[config.mk]
export PLATFORM = ihp-sg13g2
export DESIGN_NAME = adc_avg_mv_bcd
export DESIGN_NICKNAME = d
export VERILOG_FILES = /design/src/rtl/adc_avg_mv_bcd.sv
export SDC_FILE = /design/constraint.sdc
export NUM_CORES = 1
export LEC_CHECK = 0
export BUFFER_PORTS_ARGS = -buffer_cell sg13g2_buf_2
export CAP_MARGIN = 20
export CELL_PAD_IN_SITES_DETAIL_PLACEMENT = 0
export CELL_PAD_IN_SITES_GLOBAL_PLACEMENT = 2
export CORE_ASPECT_RATIO = 1.75
export CORE_MARGIN = 20
export CORE_UTILIZATION = 40
export CTS_CLUSTER_SIZE = 6
export DETAILED_ROUTE_END_ITERATION = 12
export PLACE_DENSITY_LB_ADDON = 0.2
export SYNTH_ARGS = -nofsm -noshare
export SYNTH_HDL_FRONTEND = slang
export SYNTH_SLANG_ARGS = --single-unit
[constraint.sdc]
create_clock -name sys_clk -period 6.55 [get_ports sys_clk]
set_input_delay 1.31 -clock sys_clk [delete_from_list [all_inputs] [get_ports sys_clk]]
set_output_delay 1.31 -clock sys_clk [all_outputs]
set_load 0.02 [all_outputs]
[src/rtl/adc_avg_mv_bcd.sv]
// Channel-filtered block averager for the ADC response stream: averages 2^AVG_LOG2 samples,
// scales to millivolts (0-4999) and converts to 4-digit BCD with a sequential double-dabble.
module adc_avg_mv_bcd #(
    parameter int unsigned AVG_LOG2 = 4
) (
    input  logic        sys_clk,
    input  logic        reset_n,
    input  logic [4:0]  sel_channel,
    input  logic        in_valid,
    input  logic [4:0]  in_channel,
    input  logic [11:0] in_data,
    output logic [11:0] avg_code,
    output logic [15:0] mv_bcd,
    output logic [4:0]  out_channel,
    output logic        out_valid,
    output logic        busy,
    output logic        overrun
);

    localparam int unsigned AccW = 12 + AVG_LOG2;
    localparam int unsigned CntW = (AVG_LOG2 == 0) ? 1 : AVG_LOG2;
    localparam logic [CntW-1:0] CntLast = CntW'((1 << AVG_LOG2) - 1);

    typedef enum logic [1:0] {StIdle, StMult, StShift, StDone} state_e;

    state_e          state_q, state_d;
    logic [4:0]      ch_q;
    logic [AccW-1:0] acc_q;
    logic [CntW-1:0] cnt_q;
    logic            pend_q;
    logic [11:0]     pend_avg_q;
    logic [4:0]      pend_ch_q;
    logic            overrun_q;
    logic [11:0]     avg_q;
    logic [4:0]      cvt_ch_q;
    logic [28:0]     sh_q;
    logic [3:0]      it_q;
    logic [11:0]     avg_code_q;
    logic [15:0]     mv_bcd_q;
    logic [4:0]      out_ch_q;
    logic            out_valid_q;

    logic            ch_change, accept, block_done, take;
    logic [AccW-1:0] sum, sum_avg;
    logic [24:0]     prod;
    logic [15:0]     bcd_adj;

    assign ch_change  = (sel_channel != ch_q);
    assign accept     = !ch_change && in_valid && (in_channel == ch_q);
    assign block_done = accept && (cnt_q == CntLast);
    assign sum        = acc_q + AccW'(in_data);
    assign sum_avg    = sum >> AVG_LOG2;
    assign take       = (state_q == StIdle) && pend_q;

    always_ff @(posedge sys_clk) begin
        if (!reset_n) begin
            ch_q       <= '0;
            acc_q      <= '0;
            cnt_q      <= '0;
            pend_q     <= 1'b0;
            pend_avg_q <= '0;
            pend_ch_q  <= '0;
            overrun_q  <= 1'b0;
        end else begin
            if (ch_change) begin
                ch_q  <= sel_channel;
                acc_q <= '0;
                cnt_q <= '0;
            end else if (accept) begin
                if (block_done) begin
                    acc_q      <= '0;
                    cnt_q      <= '0;
                    pend_avg_q <= sum_avg[11:0];
                    pend_ch_q  <= ch_q;
                end else begin
                    acc_q <= sum;
                    cnt_q <= cnt_q + 1'b1;
                end
            end
            // A fresh average wins over the converter consuming the old one.
            if (block_done) begin
                pend_q <= 1'b1;
            end else if (take) begin
                pend_q <= 1'b0;
            end
            if (block_done && pend_q && !take) begin
                overrun_q <= 1'b1;
            end
        end
    end

    always_comb begin
        state_d = state_q;
        unique case (state_q)
            StIdle:  if (pend_q) state_d = StMult;
            StMult:  state_d = StShift;
            StShift: if (it_q == 4'd12) state_d = StDone;
            StDone:  state_d = StIdle;
            default: state_d = StIdle;
        endcase
    end

    always_ff @(posedge sys_clk) begin
        if (!reset_n) begin
            state_q <= StIdle;
        end else begin
            state_q <= state_d;
        end
    end

    assign prod = 25'(avg_q) * 25'd5000 + 25'd2048;

    always_comb begin
        bcd_adj = sh_q[28:13];
        for (int i = 0; i < 4; i++) begin
            if (bcd_adj[4*i +: 4] >= 4'd5) begin
                bcd_adj[4*i +: 4] = bcd_adj[4*i +: 4] + 4'd3;
            end
        end
    end

    always_ff @(posedge sys_clk) begin
        if (!reset_n) begin
            avg_q       <= '0;
            cvt_ch_q    <= '0;
            sh_q        <= '0;
            it_q        <= '0;
            avg_code_q  <= '0;
            mv_bcd_q    <= '0;
            out_ch_q    <= '0;
            out_valid_q <= 1'b0;
        end else begin
            out_valid_q <= (state_q == StDone);
            unique case (state_q)
                StIdle: begin
                    if (pend_q) begin
                        avg_q    <= pend_avg_q;
                        cvt_ch_q <= pend_ch_q;
                    end
                end
                StMult: begin
                    // Low 13 bits hold mv, upper 16 bits are the BCD digits being built.
                    sh_q <= {16'd0, prod[24:12]};
                    it_q <= '0;
                end
                StShift: begin
                    sh_q <= {bcd_adj[14:0], sh_q[12:0], 1'b0};
                    it_q <= it_q + 4'd1;
                end
                StDone: begin
                    avg_code_q <= avg_q;
                    mv_bcd_q   <= sh_q[28:13];
                    out_ch_q   <= cvt_ch_q;
                end
                default: ;
            endcase
        end
    end

    assign avg_code    = avg_code_q;
    assign mv_bcd      = mv_bcd_q;
    assign out_channel = out_ch_q;
    assign out_valid   = out_valid_q;
    assign busy        = (state_q != StIdle);
    assign overrun     = overrun_q;

endmodule

==> flow_metrics.py <==
metrics = {
    "detailed_routing": {
        "highest_layer": "Metal4",
        "route.metal4.wl_um": 1270,
        "drt-pass1-iter-count": 4,
        "wl_metal2_um": 21300,
        "routedWlPerCell_um": 23.6,
        "ant_nets": 0,
        "dr_total_vias": 8695,
        "drt_iter0_markers": 520,
        "wirelength_um": 35200,
        "vias_per_cell": 5.84,
        "metal3_length_um": 12600,
        "drc": 0,
    },
    "sta": {
        "rsz0062_at_grt": "no",
        "finClkSkew_ns": 0.0136,
        "drv_fanout": 1,
        "hold_viol": 0,
        "fin_tns_setup_ns": 0,
        "fmax_mhz": 328,
        "max-slew-margin-rel": 0.822,
        "worstMarginPinSlew_ns": 0.446,
        "report.final.slew_viol_count": 0,
        "fin_crit_sh": 0.465,
        "setup_viol": 0,
        "fin_crit_ns": 3.05,
    },
    "floorplan": {
        "die_area_mm2": 0.0617,
        "dieHeight_um": 314,
        "nWellTaps": 0,
        "row_count": 71,
        "io_pins": 61,
        "die_w_um": 196,
        "start_util": 0.409,
        "core_mm2": 0.0419,
    },
    "cells_and_area": {
        "area_delta_synth_final_pct": 15.7,
        "layout-drive-gt1-share": 0.0786,
        "fin_nets": 1514,
        "finish.utilization": 0.473,
        "n_antenna_cell": 0,
        "fillerInstances": 2645,
    },
    "yosys": {
        "synth-simple-area-share": 0.245,
        "avgSynthCellArea_um2": 13.6,
        "synth_xor_area_frac": 0.0838,
        "synth.area.mux_share": 0.0169,
        "seq_area_frac_synth": 0.372,
        "synth_comb_area_leader": "simple AND/OR/NAND/NOR gates",
        "synth_compound_area_frac": 0.207,
        "netlist_area_mm2": 0.0171,
        "netlist_instances": 1262,
        "yosys_warnings": 1,
        "synth-seq-cells": 130,
        "synth_cell_type_count": 33,
    },
    "setup_path": {
        "cp.required_ns": 6.79,
        "cp-end-kind": "flop",
        "r2r_slack_ns": 3.54,
        "critPathMaxFanout": 5,
        "crit-reg2reg-capture": "sh_q[8]",
        "reg2reg_from": "avg_q[5]",
        "start_kind": "input port",
        "worstPathArrival_ns": 3.28,
        "r2r_cells": 16,
        "path_class": "input port to flop",
    },
    "grt": {
        "grt_pass1_vias": 8453,
        "grt_pass1_wl_um": 55200,
        "grt_overflow": 0,
        "antenna_found_initial": 0,
        "grt_use_total": 0.0767,
        "grt_max_degree": 17,
    },
    "outcome": {
        "failed_checks": "max-fanout violations",
        "outcome": "finished, violations left",
    },
    "clock_network": {
        "clockBufferDepth": 3,
        "cts_setup_buffers": 0,
        "hold_buffers": 0,
        "ctsResizeCount": 0,
        "cts_tree": "done",
        "cts_buffers": 49,
        "root_buffer": "buf_8",
        "worstSkewPairLatency_ns": 0.37,
        "cts-htree-levels": 5,
        "clk_pin_slew_ns": 0.02,
        "clkSinkCount": 130,
    },
    "run": {
        "drv_cap": 0,
    },
    "worst_hold_path": {
        "hp-class": "flop to flop",
        "whs_endpoint": "overrun",
        "hold_depth": 2,
        "holdCritStartpoint": "overrun",
    },
    "placed_design": {
        "dp_hpwl_um": 28100,
        "numPortBuffers": 60,
        "gp_congestion": 0.502,
    },
    "pwr": {
        "p_per_area_mw_per_mm2": 108,
        "irDropWorstVdd_uv": 17200,
        "leakage_nw": 1440,
    },
}
-- how the worst max path moves through the flow --
| stage | slack [ns] | cells after the start | start | end |
|---|---|---|---|---|
| 2_1_floorplan | 3.42 | 17 | in_data[1] | acc_q[15] |
| 3_3_place_gp | 3.17 | 15 | in_data[1] | pend_avg_q[11] |
| 3_5_place_dp | 3.15 | 15 | in_data[1] | pend_avg_q[11] |
| 4_1_cts | 3.51 | 15 | in_data[1] | pend_avg_q[11] |
| 5_1_grt | 3.30 | 15 | in_data[1] | pend_avg_q[11] |
| 6_report | 3.50 | 15 | in_data[1] | pend_avg_q[11] |
-- cell usage in the layout (no fill, tap or decap), types with 5 or more instances in the layout --
cell type and n:
mux2_1 16, nor2_1 121, a22oi_1 47, xor2_1 36, and4_1 5, and2_1 39
or3_1 11, nor2b_1 32, nand2_1 150, and3_1 6, buf_2 60, nand3b_1 10
dfrbpq_1 130, xnor2_1 63, o21ai_1 119, nand4_1 5, buf_8 33, buf_16 16
a221oi_1 18, a21oi_1 146, tiehi 130, inv_1 43, or2_1 13, nand2b_1 38
buf_1 104, nor3_1 20, nand3_1 40, a21o_1 27
-- worst max-delay path: stages --
cell and delay (ns):
buf_2 0.07, a22oi_1 0.10, or3_1 0.13, nand3_1 0.09, a21o_1 0.15, a221oi_1 0.29
or3_1 0.18, nand3_1 0.15, o21ai_1 0.15, and2_1 0.11, a22oi_1 0.14, and3_1 0.18
nand2_1 0.06, xor2_1 0.10, a21oi_1 0.06
-- state kept, by name, summed over array words and instances (netlist names) --
| name | count |
|---|---|
| mv_bcd | 16 |
| pend_q | 1 |
| cnt_q | 4 |
| avg_code | 12 |
| ch_q | 5 |
| out_valid | 1 |
| avg_q | 12 |
| overrun | 1 |
| sh_q | 29 |
| it_q | 4 |
| out_channel | 5 |
| pend_ch_q | 5 |
| pend_avg_q | 12 |
| state_q | 2 |
| cvt_ch_q | 5 |
| acc_q | 16 |
-- power by group --
group / switching [W] / internal [W] / total [W]
Sequential: 0.00000116 / 0.00108 / 0.00108
Clock: 0.000292 / 0.000724 / 0.00102
Combinational: 0.0000248 / 0.0000112 / 0.0000361
Total: 0.000318 / 0.00181 / 0.00213
-- cell families (layout without fill, tap and decap cells) --
logic type | count (synthesis) | in the layout
buffers and inverters | 158 | 256
other | 1 | 130
muxes | 16 | 16
and+or+nand+nor | 499 | 499
AOI/OAI and AO/OA | 359 | 359
DFF | 130 | 130
xor gates and xnor gates | 99 | 99
-- layout make-up --
cell class                      instances  area [um2]  area share
Multi-Input combinational cell        973        9470       0.478
Timing Repair Buffer                  164        1300      0.0655
Inverter                               41         223      0.0113
Clock inverter                          2        10.9    0.000549
Clock buffer                           49        1500      0.0759
Sequential cell                       130        6370       0.321
Tie cell                              130         943      0.0476
-- synth_stat cells, drive strengths merged --
master  count  share of area
o21ai     119          0.063
inv        41          0.013
nand2     151          0.064
and2       39          0.021
nand2b     40          0.022
nand4       5         0.0032
or2        13         0.0069
nor2b      35          0.019
or3        11         0.0082
xnor2      63          0.053
a21o       27          0.020
and3        6         0.0044
nand3b     10         0.0074
nand3      40          0.021
nor2      121          0.051
a22oi      47          0.030
xor2       36          0.030
mux2       16          0.017
tiehi       1        0.00042
nor3       20          0.011
nor4        3         0.0019
dfrbpq    130           0.37
a21oi     148          0.079
buf       117          0.062
a221oi     18          0.015
and4        5         0.0042
-- routing by layer --
metal | GRT usage | vias up
Metal5 | 0 | -
Metal4 | 0.00201 | 0
Metal3 | 0.0981 | 155
Metal2 | 0.222 | 3835
Metal1 | - | 4705
-- through the flow --
| step | worst slack [ns] | total power [W] | cell area [um2] | hold WS, ns | cells |
|---|---|---|---|---|---|
| 2_1_floorplan | 3.42 | 0.00111 | 18100 | 0.273 | 1391 |
| 3_3_place_gp | 3.17 | 0.00112 | 18300 | 0.279 | 1438 |
| 5_1_grt | 3.30 | 0.00220 | 19800 | 0.288 | 1489 |
| 6_report | 3.50 | 0.00213 | 19800 | 0.289 | 1489 |
| 4_1_cts | 3.51 | 0.00215 | 19800 | 0.258 | 1489 |
| 3_5_place_dp | 3.15 | 0.00112 | 18300 | 0.283 | 1438 |
No activity file was read; power rests on OpenSTA's default activity.
